**src/rtl/pt_pkg.sv**
```systemverilog
// Shared constants, FSM states and pair decode for the pulse-train decoder.
// Latency: n/a (package only).
// Backpressure: n/a; the decoder output is a fire-and-forget strobe.
package pt_pkg;

  // Two-bit code values reported per decoded code bit
  localparam logic [1:0] CB_ZERO = 2'b00;
  localparam logic [1:0] CB_ONE  = 2'b01;
  localparam logic [1:0] CB_HIZ  = 2'b10;

  // Default timing, in clk cycles
  localparam int SHORT_MAX_DEF = 7;
  localparam int HIGH_MAX_DEF  = 20;
  localparam int LOW_MAX_DEF   = 20;
  localparam int SYNC_GAP_DEF  = 64;

  // 24 data pulses plus the trailing short sync pulse
  localparam logic [4:0] FRAME_PULSES = 5'd25;
  localparam logic [4:0] PCNT_SAT     = 5'd26;

  typedef enum logic [1:0] {
    IDLE,
    HIGH,
    LOW,
    DISCARD
  } state_t;

  typedef struct packed {
    logic [23:0] ad;
    logic        ok;
  } decode_t;

  // Pulses are 0=short, 1=long, earliest pulse in bit 23. Each arrival-order
  // pair becomes one code bit; long-then-short has no meaning and clears ok.
  function automatic decode_t pair_decode(input logic [23:0] p);
    decode_t    r;
    logic [1:0] pr;
    r.ad = '0;
    r.ok = 1'b1;
    for (int i = 0; i < 12; i++) begin
      pr = p[23-2*i -: 2];
      case (pr)
        2'b00:   r.ad[23-2*i -: 2] = CB_ZERO;
        2'b11:   r.ad[23-2*i -: 2] = CB_ONE;
        2'b01:   r.ad[23-2*i -: 2] = CB_HIZ;
        default: begin
          r.ad[23-2*i -: 2] = CB_ZERO;
          r.ok = 1'b0;
        end
      endcase
    end
    return r;
  endfunction

endpackage

```
**src/rtl/pt_pulse_meas.sv**
```systemverilog
// Synchronises rxd, detects edges and measures high/low widths as strobes.
// Latency: 2 clk synchroniser, strobes are combinational off the width counters.
// Backpressure: none; strobes are single-cycle and must be consumed when seen.
module pt_pulse_meas
  import pt_pkg::*;
#(
  parameter int SHORT_MAX = SHORT_MAX_DEF,
  parameter int HIGH_MAX  = HIGH_MAX_DEF,
  parameter int LOW_MAX   = LOW_MAX_DEF,
  parameter int SYNC_GAP  = SYNC_GAP_DEF
) (
  input  logic clk,
  input  logic rst,
  input  logic rxd,
  output logic pulse_stb,
  output logic pulse_long,
  output logic glitch_stb,
  output logic timeout_stb,
  output logic rise_stb,
  output logic gap_bad,
  output logic sync_stb
);

  localparam logic [7:0] SMAX  = 8'(SHORT_MAX);
  localparam logic [7:0] HMAX  = 8'(HIGH_MAX);
  localparam logic [7:0] HMAX1 = 8'(HIGH_MAX + 1);
  localparam logic [7:0] LMAX  = 8'(LOW_MAX);
  localparam logic [7:0] SGAP  = 8'(SYNC_GAP);

  logic       sync_q1;
  logic       rxd_s;
  logic       rxd_d;
  logic [7:0] hcnt;
  logic [7:0] lcnt;
  logic       rise;
  logic       fall;
  logic       width_ok;

  assign rise = rxd_s & ~rxd_d;
  assign fall = ~rxd_s & rxd_d;

  // Synchroniser, edge history and saturating run-length counters; on an
  // edge cycle the opposite counter still holds the finished run length.
  always_ff @(posedge clk) begin
    if (rst) begin
      sync_q1 <= 1'b0;
      rxd_s   <= 1'b0;
      rxd_d   <= 1'b0;
      hcnt    <= '0;
      lcnt    <= '0;
    end else begin
      sync_q1 <= rxd;
      rxd_s   <= sync_q1;
      rxd_d   <= rxd_s;
      if (rxd_s) begin
        hcnt <= rise ? 8'd1 : ((hcnt == 8'hFF) ? hcnt : hcnt + 8'd1);
        lcnt <= '0;
      end else begin
        lcnt <= fall ? 8'd1 : ((lcnt == 8'hFF) ? lcnt : lcnt + 8'd1);
        hcnt <= '0;
      end
    end
  end

  // Classify finished runs and flag over-long ones while still in progress
  always_comb begin
    width_ok    = (hcnt >= 8'd2) && (hcnt <= HMAX);
    pulse_stb   = fall & width_ok;
    pulse_long  = hcnt > SMAX;
    glitch_stb  = fall & ~width_ok;
    timeout_stb = rxd_s & (hcnt == HMAX1);
    rise_stb    = rise;
    gap_bad     = lcnt > LMAX;
    sync_stb    = ~rxd_s & (lcnt == SGAP);
  end

endmodule

```
**src/rtl/pt_dec.sv**
```systemverilog
// Pulse-train frame decoder: 24 data pulses + short sync pulse -> 12 code bits.
// Latency: valid/err one clk after the sync gap completes (SYNC_GAP+3 from line).
// Backpressure: none; valid and err are one-cycle pulses, ad holds until next valid.
module pt_dec
  import pt_pkg::*;
#(
  parameter int SHORT_MAX = SHORT_MAX_DEF,
  parameter int HIGH_MAX  = HIGH_MAX_DEF,
  parameter int LOW_MAX   = LOW_MAX_DEF,
  parameter int SYNC_GAP  = SYNC_GAP_DEF
) (
  input  logic        clk,
  input  logic        rst,
  input  logic        rxd,
  output logic [23:0] ad,
  output logic        valid,
  output logic        err
);

  logic        pulse_stb;
  logic        pulse_long;
  logic        glitch_stb;
  logic        timeout_stb;
  logic        rise_stb;
  logic        gap_bad;
  logic        sync_stb;

  state_t      state;
  state_t      nxt;
  logic [4:0]  pcnt;
  logic [24:0] hist;
  decode_t     dec;
  logic        frame_end;
  logic        good;
  logic        err_set;
  logic        shift_en;
  logic        clr_cnt;

  pt_pulse_meas #(
    .SHORT_MAX (SHORT_MAX),
    .HIGH_MAX  (HIGH_MAX),
    .LOW_MAX   (LOW_MAX),
    .SYNC_GAP  (SYNC_GAP)
  ) u_meas (
    .clk         (clk),
    .rst         (rst),
    .rxd         (rxd),
    .pulse_stb   (pulse_stb),
    .pulse_long  (pulse_long),
    .glitch_stb  (glitch_stb),
    .timeout_stb (timeout_stb),
    .rise_stb    (rise_stb),
    .gap_bad     (gap_bad),
    .sync_stb    (sync_stb)
  );

  // State register
  always_ff @(posedge clk) begin
    if (rst) state <= IDLE;
    else     state <= nxt;
  end

  // Next state: any malformation parks in DISCARD until a clean sync gap
  always_comb begin
    nxt = state;
    case (state)
      IDLE:    if (rise_stb) nxt = HIGH;
      HIGH:    if (timeout_stb || glitch_stb) nxt = DISCARD;
               else if (pulse_stb)            nxt = LOW;
      LOW:     if (rise_stb)                  nxt = gap_bad ? DISCARD : HIGH;
               else if (sync_stb)             nxt = IDLE;
      DISCARD: if (sync_stb) nxt = IDLE;
      default: nxt = IDLE;
    endcase
  end

  // Per-cycle actions; the frame verdict is taken only at the sync gap
  always_comb begin
    dec       = pair_decode(hist[24:1]);
    frame_end = (state == LOW) && sync_stb;
    good      = frame_end && (pcnt == FRAME_PULSES) && !hist[0] && dec.ok;
    err_set   = ((state == HIGH) && (timeout_stb || glitch_stb)) ||
                ((state == LOW) && rise_stb && gap_bad) ||
                (frame_end && (pcnt != 5'd0) && !good);
    shift_en  = (state == HIGH) && pulse_stb;
    clr_cnt   = frame_end || (state == DISCARD);
  end

  // History, pulse count and registered outputs
  always_ff @(posedge clk) begin
    if (rst) begin
      pcnt  <= '0;
      hist  <= '0;
      ad    <= '0;
      valid <= 1'b0;
      err   <= 1'b0;
    end else begin
      if (shift_en) begin
        hist <= {hist[23:0], pulse_long};
        if (pcnt != PCNT_SAT) pcnt <= pcnt + 5'd1;
      end else if (clr_cnt) begin
        pcnt <= '0;
      end
      valid <= good;
      err   <= err_set;
      if (good) ad <= dec.ad;
    end
  end

endmodule
```
**config.mk**
```make
export PLATFORM = asap7
export DESIGN_NAME = pt_dec
export DESIGN_NICKNAME = d
export VERILOG_FILES = /design/src/rtl/pt_pkg.sv /design/src/rtl/pt_pulse_meas.sv /design/src/rtl/pt_dec.sv
export SDC_FILE = /design/constraint.sdc
export NUM_CORES = 1
export LEC_CHECK = 0
export BUFFER_PORTS_ARGS = -buffer_cell BUFx3_ASAP7_75t_R
export CORE_MARGIN = 1.2
export CORE_UTILIZATION = 30
export CORNER = BC
export DETAILED_ROUTE_END_ITERATION = 10
export PLACE_DENSITY = 0.49
export SLEW_MARGIN = 20
export SYNTH_ARGS = -nofsm -noshare
export SYNTH_HDL_FRONTEND = slang
export SYNTH_HIERARCHICAL = 1
export SYNTH_MINIMUM_KEEP_SIZE = 0
export SYNTH_SLANG_ARGS = --single-unit
```
**constraint.sdc**
```tcl
# times in ps, capacitances in fF
create_clock -name clk -period 320 [get_ports clk]
set_clock_uncertainty 20 [all_clocks]
set_input_delay 80 -clock clk [delete_from_list [all_inputs] [get_ports clk]]
set_output_delay 80 -clock clk [all_outputs]
set_load 2 [all_outputs]
```
==> impl_metrics.env, run 1 <==
export IMPL_setup_violations=0
export IMPL_slowest_delay_ps=50
export IMPL_power_total_mw=0.650
export IMPL_multi_input_area_um2=29.0
export IMPL_rsz0062_at_grt="no"
export IMPL_critPathTopFamily="simple AND/OR/NAND/NOR gates"
export IMPL_drive_gt1_share_pct=30.1
export IMPL_synth_seq_area_share_pct=39.2
export IMPL_grt_max_degree=34
export IMPL_post_cts_repair_setup_buffers=0
export IMPL_grt_pass1_wl_mm=1.73
export IMPL_boundaryPins=29
export IMPL_coreArea_um2=186
export IMPL_fin_setup_tns_ps=0
export IMPL_period_share_pct=89.1
export IMPL_cp_num_buf_inv=3
export IMPL_synth_nets=454
export IMPL_vias=3824
export IMPL_synth_distinct_cells=33
export IMPL_drt_total_wl_mm=1.06
export IMPL_cpMostUsedCell="BUFx3"
export IMPL_clk_pin_slew_worst_paths_ps=19
export IMPL_cts_resized=0
export IMPL_slew_violations=0
export IMPL_instances_no_fill=575
export IMPL_cts_tree="built"
export IMPL_grt_pass1_vias=3553
export IMPL_critical_path_startpoint_type="flop"
export IMPL_status="completed"
export IMPL_relSlewSlack_pct=60.8
export IMPL_wl_per_cell_um=1.85
export IMPL_crit_arrival_ps=311
export IMPL_reg2reg_slack_ps=35
export IMPL_slowest_stage="DFFHQNx1"
export IMPL_fin_crit_ps=285
export IMPL_worstSetupStartpoint="u_meas/lcnt[7]"
export IMPL_first_iter_violations=125
export IMPL_cap_violations=0
export IMPL_die_h_um=16.2
export IMPL_cts_hold_buffers=0
export IMPL_place_congestion=0.528
export IMPL_synth_warnings=33
export IMPL_syn_area_per_cell_um2=0.127
export IMPL_grt_overflow_total=0
export IMPL_tightestPinTransition_ps=126
export IMPL_cts_sinks=77
export IMPL_grt_util_all_layers_pct=5.06
export IMPL_die_x_um=16.2
export IMPL_vias_per_cell=6.65
export IMPL_reg2reg_to="err"
export IMPL_area_sequential_um2=22.5
export IMPL_critPathRequiredTime_ps=346
export IMPL_numCtsBuffers=9
export IMPL_place_inst=559
export IMPL_cp_max_fo=25
export IMPL_rows=50
export IMPL_fmax_ghz=3.51
export IMPL_mostFrequentLayoutCell="DFFHQNx1"
export IMPL_portBuffers=28
export IMPL_area_growth_pct=9.37
export IMPL_dr_pass1_iters=3
export IMPL_antennaDiodeCount=0
export IMPL_power_density_nw_per_um2=10400
export IMPL_worst_setup_path_type="flop to flop"
export IMPL_clk_latency_ps=49
export IMPL_reg2reg_from="u_meas/lcnt[7]"
export IMPL_peakVddDrop_v=0.00371
export IMPL_final_cell_mix="DFFHQNx1 (77), INVx1 (60), OA211x2 (40)"
export IMPL_dp_hpwl_um=735
export IMPL_cellLeakagePower_nw=42.5
export IMPL_syn_inst=451
export IMPL_netlist_area_um2=57.3
export IMPL_clk_path_buf_depth=2
export IMPL_cp_num_cells=9
export IMPL_worst_r2r_path_depth=9
export IMPL_cp_end_kind="flop"
export IMPL_hold_viol_final=0
export IMPL_h_tree_depth=3
export IMPL_endpoint="err"
export IMPL_initial_utilization_pct=30.8
export IMPL_min_path_type="flop to flop"
export IMPL_ys_ff_latch=77
export IMPL_path_cells="AND4x1 -> AND5x1 -> INVx1 -> OR3x1 -> OR5x1 -> BUFx3 -> NOR3x2 -> BUFx3 -> OAI21x1"
export IMPL_dieArea_um2=263
export IMPL_num_nets_final=473
export IMPL_detail_route_antenna_nets=0
export IMPL_cts_root_buf="BUFx4"
export IMPL_fillCellCount=935
export IMPL_drcViolationCount=0
-- cell families (layout without fill, tap and decap cells) --
group	after synthesis	after routing	synth area share [%]
buffers and inverters	93	117	10.2
AOI/OAI and AO/OA	106	106	21.7
and+or+nand+nor	174	174	28.7
DFF	77	77	39.2
xor gates and xnor gates	1	1	0.280
-- power breakdown --
part	leakage [nW]	switching (mW)	internal [mW]	total, mW
combinational	28.3	0.0109	0.00642	0.0174
clock	1.50	0.131	0.135	0.266
sequential	12.7	0.00321	0.363	0.366
-- per-stage QoR --
step | utilization [%] | worst slack [ps] | area, um2 | hold WS [ps]
floorplan | - | 47.9 | 57.3 | 12.4
global placement | 32.7 | 35.5 | 60.8 | 13.7
detailed placement | 32.7 | 34.0 | 60.8 | 14.4
CTS | 33.7 | 38.4 | 62.7 | 14.7
global route | 33.7 | 26.7 | 62.7 | 15.3
finish | 33.7 | 35.0 | 62.7 | 14.4
-- Yosys cell counts (all sizes together) --
cell	instances	area, um2
OA211	40	4.67
AND5	6	0.700
AO221	1	0.146
AOI211	3	0.525
DFFHQN	77	22.5
NOR2	9	0.787
AOI22	2	0.292
OR5	2	0.248
OR2	32	2.86
OR4	31	3.16
AO21	10	0.875
AND4	6	0.612
OA21	4	0.408
OAI21	32	3.73
NOR3	2	0.452
AND2	7	0.612
INV	61	2.71
AOI21	8	0.933
OR3	38	3.32
NAND2	36	3.15
AO22	5	0.656
AOI221	1	0.204
NAND3	1	0.160
AND3	4	0.350
XOR2	1	0.160
BUF	32	3.11
-- registers in the layout, summed over array words and instances, names as in the netlist --
signal and count:
u_meas/rxd_s 1, ad 24, valid 1, hist 25, u_meas/hcnt 8, u_meas/rxd_d 1
state 2, u_meas/sync_q1 1, u_meas/lcnt 8, pcnt 5, err 1
-- how the worst min path moves through the flow --
stage | from | end | slack (ps) | cells after the start
floorplan | u_meas/sync_q1 | u_meas/rxd_s | 12 | 1
global placement | u_meas/sync_q1 | u_meas/rxd_s | 14 | 1
detailed placement | u_meas/sync_q1 | u_meas/rxd_s | 14 | 1
CTS | u_meas/sync_q1 | u_meas/rxd_s | 15 | 1
global route | u_meas/sync_q1 | u_meas/rxd_s | 15 | 1
finish | u_meas/sync_q1 | u_meas/rxd_s | 14 | 1
-- layout make-up --
| type | instances | share of cell area, % |
|---|---|---|
| inverters | 61 | 4.33 |
| repair buffers | 40 | 5.86 |
| clock buffers | 14 | 2.77 |
| clock inverters | 2 | 0.233 |
| flip-flops and latches | 77 | 35.8 |
| multi-input cells | 281 | 46.3 |
| well taps | 100 | 4.65 |
-- layer usage --
metal	global-route usage, %	up-vias	wire (um)
M1	-	1603	-
M3	10.1	91	533
M2	11.4	2109	460
M7	0	-	0
M6	0	0	0
M4	2.19	21	53
M5	0.960	0	15
(Power assumes the default switching activity.)
==> run 2, diff against run 1 <==
==> constraint.sdc (replaced) <==
# times in ps, capacitances in fF
create_clock -name clk -period 310 [get_ports clk]
set_clock_uncertainty 20 [all_clocks]
set_input_delay 77.5 -clock clk [delete_from_list [all_inputs] [get_ports clk]]
set_output_delay 77.5 -clock clk [all_outputs]
set_load 2 [all_outputs]
==> impl_metrics.env, run 2 (same netlist as run 1, synthesis figures left out) <==
export IMPL_status="completed"
export IMPL_finalInstanceArea_um2=63.4
export IMPL_fin_crit_ps=289
export IMPL_largestRegisters="hist: 25 flops, ad: 24 flops"
export IMPL_min_path_type="flop to flop"
export IMPL_coreArea_um2=186
export IMPL_critPathTopFamily="simple AND/OR/NAND/NOR gates"
export IMPL_cp_end_kind="flop"
export IMPL_tightestPinTransition_ps=112
export IMPL_portBuffers=28
export IMPL_drcViolationCount=0
export IMPL_wl_per_cell_um=1.85
export IMPL_num_nets_final=479
export IMPL_period_share_pct=93.3
export IMPL_detail_route_antenna_nets=0
export IMPL_boundaryPins=29
export IMPL_worst_setup_path_type="flop to flop"
export IMPL_peakVddDrop_v=0.00337
export IMPL_m4_length_um=56
export IMPL_grt_util_all_layers_pct=5.14
export IMPL_antennaDiodeCount=0
export IMPL_grt_overflow_total=0
export IMPL_wl_m2_um=457
export IMPL_cp_max_fo=8
export IMPL_cts_root_buf="BUFx4"
export IMPL_initial_utilization_pct=30.8
export IMPL_cts_resized=0
export IMPL_grt_pass1_wl_mm=1.76
export IMPL_place_inst=565
export IMPL_rsz0062_at_grt="no"
export IMPL_power_total_mw=0.707
export IMPL_first_iter_violations=115
export IMPL_cellLeakagePower_nw=43.5
export IMPL_cts_tree="built"
export IMPL_vias=3920
export IMPL_rows=50
export IMPL_slowest_stage="DFFHQNx1"
export IMPL_cp_num_buf_inv=2
export IMPL_power_density_nw_per_um2=11200
export IMPL_critPathRequiredTime_ps=327
export IMPL_clk_pin_slew_worst_paths_ps=18
export IMPL_clk_path_buf_depth=2
export IMPL_path_cells="AND4x1 -> AND5x1 -> INVx1 -> OR3x1 -> OR5x1 -> BUFx3 -> OR4x1 -> OAI21x1"
export IMPL_clk_latency_ps=48
export IMPL_place_area_um2=61.2
export IMPL_slew_violations=0
export IMPL_grt_max_degree=35
export IMPL_place_congestion=0.531
export IMPL_mostFrequentLayoutCell="DFFHQNx1"
export IMPL_dieArea_um2=263
export IMPL_largest_reg_flops=25
export IMPL_post_cts_repair_setup_buffers=0
export IMPL_dp_hpwl_um=745
export IMPL_die_h_um=16.2
export IMPL_cap_violations=0
export IMPL_relSlewSlack_pct=64.9
export IMPL_slowest_delay_ps=49
export IMPL_setup_violations=0
export IMPL_dr_pass1_iters=4
export IMPL_die_x_um=16.2
export IMPL_critical_path_startpoint_type="flop"
export IMPL_cts_sinks=77
export IMPL_drive_gt1_share_pct=31.0
export IMPL_fin_util_pct=34.1
export IMPL_crit_arrival_ps=306
export IMPL_hold_viol_final=0
export IMPL_vias_per_cell=6.75
export IMPL_grt_pass1_vias=3642
export IMPL_numCtsBuffers=9
export IMPL_top_register="hist"
export IMPL_fin_setup_tns_ps=0
export IMPL_drt_total_wl_mm=1.08
export IMPL_h_tree_depth=3
export IMPL_area_growth_pct=10.7
export IMPL_cts_hold_buffers=0
export IMPL_instances_no_fill=581
export IMPL_final_cell_mix="DFFHQNx1 (77), INVx1 (60), BUFx3 (44)"
export IMPL_wl_m3_um=544
export IMPL_fmax_ghz=3.46
[run 2: layer usage]
| metal | vias up | GRT usage, % | share of wire (%) |
|---|---|---|---|
| M1 | 1615 | - | - |
| M2 | 2155 | 11.2 | 42 |
| M3 | 128 | 10.5 | 51 |
| M4 | 22 | 2.05 | 5.2 |
| M5 | 0 | 1.07 | 1.8 |
| M6 | 0 | 0 | 0 |
| M7 | - | 0 | 0 |
[run 2: path summary, 6_finish.rpt]
kind                       start            to  slack (ps)  cells past startpoint
hold reg to reg   u_meas/sync_q1  u_meas/rxd_s          14                      1
setup / recovery  u_meas/lcnt[2]         ad[9]          21                      8
setup reg to reg  u_meas/lcnt[2]         ad[9]          21                      8
hold / removal    u_meas/sync_q1  u_meas/rxd_s          14                      1
[run 2: area by class of cell]
cell class                      count  area (um2)
Clock buffer                       13        1.94
Multi-Input combinational cell    281        29.0
Inverter                           61        2.71
Clock inverter                      3       0.248
Fill cell                         901         122
Sequential cell                    77        22.5
Timing Repair Buffer               46        4.14
Tap cell                          100        2.92
[run 2: per-stage QoR]
step                worst slack (ps)  hold WS [ps]
global placement                27.5          13.2
global route                    12.3          14.2
finish                          20.8          13.6
floorplan                       37.9          12.4
detailed placement              24.3          13.4
CTS                             22.3          13.7
[run 2: where the power goes]
group | switching [mW] | leakage (nW) | internal [mW]
clock | 0.141 | 1.86 | 0.169
combinational | 0.0118 | 29.0 | 0.00751
sequential | 0.00293 | 12.7 | 0.375
total | 0.156 | 43.5 | 0.551
==> run 3, diff against run 2 <==
--- a/config.mk
+++ b/config.mk
@@ -11,6 +11,7 @@
 export CORNER = BC
 export DETAILED_ROUTE_END_ITERATION = 10
 export PLACE_DENSITY = 0.49
+export SKIP_CTS_REPAIR_TIMING = 1
 export SLEW_MARGIN = 20
 export SYNTH_ARGS = -nofsm -noshare
 export SYNTH_HDL_FRONTEND = slang
==> constraint.sdc (replaced) <==
# times in ps, capacitances in fF
create_clock -name clk -period 290 [get_ports clk]
set_clock_uncertainty 20 [all_clocks]
set_input_delay 72.5 -clock clk [delete_from_list [all_inputs] [get_ports clk]]
set_output_delay 72.5 -clock clk [all_outputs]
set_load 2 [all_outputs]
==> impl_metrics.env, run 3 (same netlist as run 1, synthesis figures left out) <==
export IMPL_clk_pin_slew_worst_paths_ps=19
export IMPL_drt_total_wl_mm=1.07
export IMPL_vias=3890
export IMPL_place_congestion=0.527
export IMPL_setup_violations=0
export IMPL_dr_pass1_iters=4
export IMPL_mostFrequentLayoutCell="DFFHQNx1"
export IMPL_fillCellCount=921
export IMPL_cts_tree="built"
export IMPL_clk_path_buf_depth=2
export IMPL_power_density_nw_per_um2=12400
export IMPL_critical_path_startpoint_type="flop"
export IMPL_fin_setup_tns_ps=0
export IMPL_min_path_type="primary input to flop"
export IMPL_dp_hpwl_um=768
export IMPL_largest_reg_flops=25
export IMPL_worst_setup_path_type="flop to flop"
export IMPL_die_x_um=16.2
export IMPL_fin_crit_ps=277
export IMPL_initial_utilization_pct=30.8
export IMPL_period_share_pct=95.6
export IMPL_tightestPinTransition_ps=119
export IMPL_numCtsBuffers=9
export IMPL_antennaDiodeCount=0
export IMPL_drcViolationCount=0
export IMPL_p_int_mw=0.633
export IMPL_detail_route_antenna_nets=0
export IMPL_worst_r2r_path_depth=9
export IMPL_status="completed"
export IMPL_cellLeakagePower_nw=45.0
export IMPL_reg2reg_from="u_meas/lcnt[1]"
export IMPL_pwr_share_seq_pct=50.3
export IMPL_clock_power_share_pct=47.0
export IMPL_area_growth_pct=12.3
export IMPL_critPathRequiredTime_ps=317
export IMPL_switching_share_pct=20.9
export IMPL_fin_util_pct=34.6
export IMPL_hold_start="rxd"
export IMPL_top_register="hist"
export IMPL_largestRegisters="hist: 25 flops, ad: 24 flops"
export IMPL_drive_gt1_share_pct=31.5
export IMPL_vias_per_cell=6.65
export IMPL_area_sequential_um2=22.5
export IMPL_slew_violations=0
export IMPL_rows=50
export IMPL_die_h_um=16.2
export IMPL_multi_input_area_um2=29.0
export IMPL_holdPathEnd="u_meas/sync_q1"
export IMPL_fmax_ghz=3.61
export IMPL_portBuffers=28
export IMPL_grt_pass1_wl_mm=1.76
export IMPL_reg2reg_slack_ps=13
export IMPL_cts_sinks=77
export IMPL_final_cell_mix="DFFHQNx1 (77), INVx1 (60), BUFx3 (47)"
export IMPL_peakVddDrop_v=0.00302
export IMPL_boundaryPins=29
export IMPL_grt_util_all_layers_pct=5.08
export IMPL_num_nets_final=484
export IMPL_combPwrFrac_pct=2.7
export IMPL_h_tree_depth=3
export IMPL_p_sw_mw=0.167
export IMPL_cap_violations=0
export IMPL_min_path_cells=2
export IMPL_relSlewSlack_pct=62.9
export IMPL_crit_arrival_ps=305
export IMPL_grt_overflow_total=0
export IMPL_wl_per_cell_um=1.82
export IMPL_first_iter_violations=115
export IMPL_grt_max_degree=34
export IMPL_hold_viol_final=0
export IMPL_dieArea_um2=263
export IMPL_clk_latency_ps=48
export IMPL_cts_root_buf="BUFx4"
export IMPL_grt_pass1_vias=3675
export IMPL_cp_max_fo=25
export IMPL_cp_end_kind="flop"
export IMPL_reg2reg_to="ad[5]"
export IMPL_rsz0062_at_grt="no"
export IMPL_coreArea_um2=186
## run 3: worst max-delay path by stage
stage	cells after the start	start	slack, ps	end
after global routing	9	u_meas/lcnt[1]	7	ad[20]
after global placement	9	u_meas/lcnt[1]	20	ad[22]
after detailed placement	9	u_meas/lcnt[1]	17	ad[20]
after CTS	9	u_meas/lcnt[1]	22	ad[20]
final	9	u_meas/lcnt[1]	13	ad[5]
after floorplan	9	u_meas/lcnt[5]	18	ad[10]
## run 3: routing by layer
layer  global-route usage (%)  wire [um]  vias up
M1                          -          -     1624
M2                       11.5        452     2132
M3                       10.2        536      112
M4                       1.79         57       22
M5                       1.24         20        0
M6                          0          0        0
M7                          0          0        -
## run 3: per-stage QoR
stage                     setup WS (ps)  cells  hold slack, ps  power, mW  cell area (um2)
after detailed placement           16.8    570            13.5      0.440             61.8
after floorplan                    17.9    451            12.4      0.437             57.3
after global routing               7.14    585            9.75      0.817             64.3
final                              12.6    585            13.2      0.800             64.3
after CTS                          21.8    585            11.7      0.806             64.3
after global placement             20.2    570            13.1      0.440             61.8
## run 3: layout make-up
class,instances,share of cell area [%]
Multi-Input combinational cell,281,45.1
Sequential cell,77,34.9
Timing Repair Buffer,51,7.30
Tap cell,100,4.53
Inverter,61,4.22
Clock buffer,13,3.65
Clock inverter,2,0.272
## run 3: critical path, stage by stage, from the launching register on
cell and delay, ps:
DFFHQNx1 46, AND2x2 19, AND5x1 32, INVx1 11, OR3x1 25, OR5x1 34, BUFx6f 18, NOR3x2 19
BUFx3 28, OAI21x1 9
## run 3: power by group through the flow
stage	Combinational [mW]	Clock [mW]	Sequential [mW]
global placement	0.0217	0	0.418
global route	0.0228	0.392	0.402
detailed placement	0.0218	0	0.418
finish	0.0216	0.376	0.403
floorplan	0.0192	0	0.418
CTS	0.0218	0.381	0.403
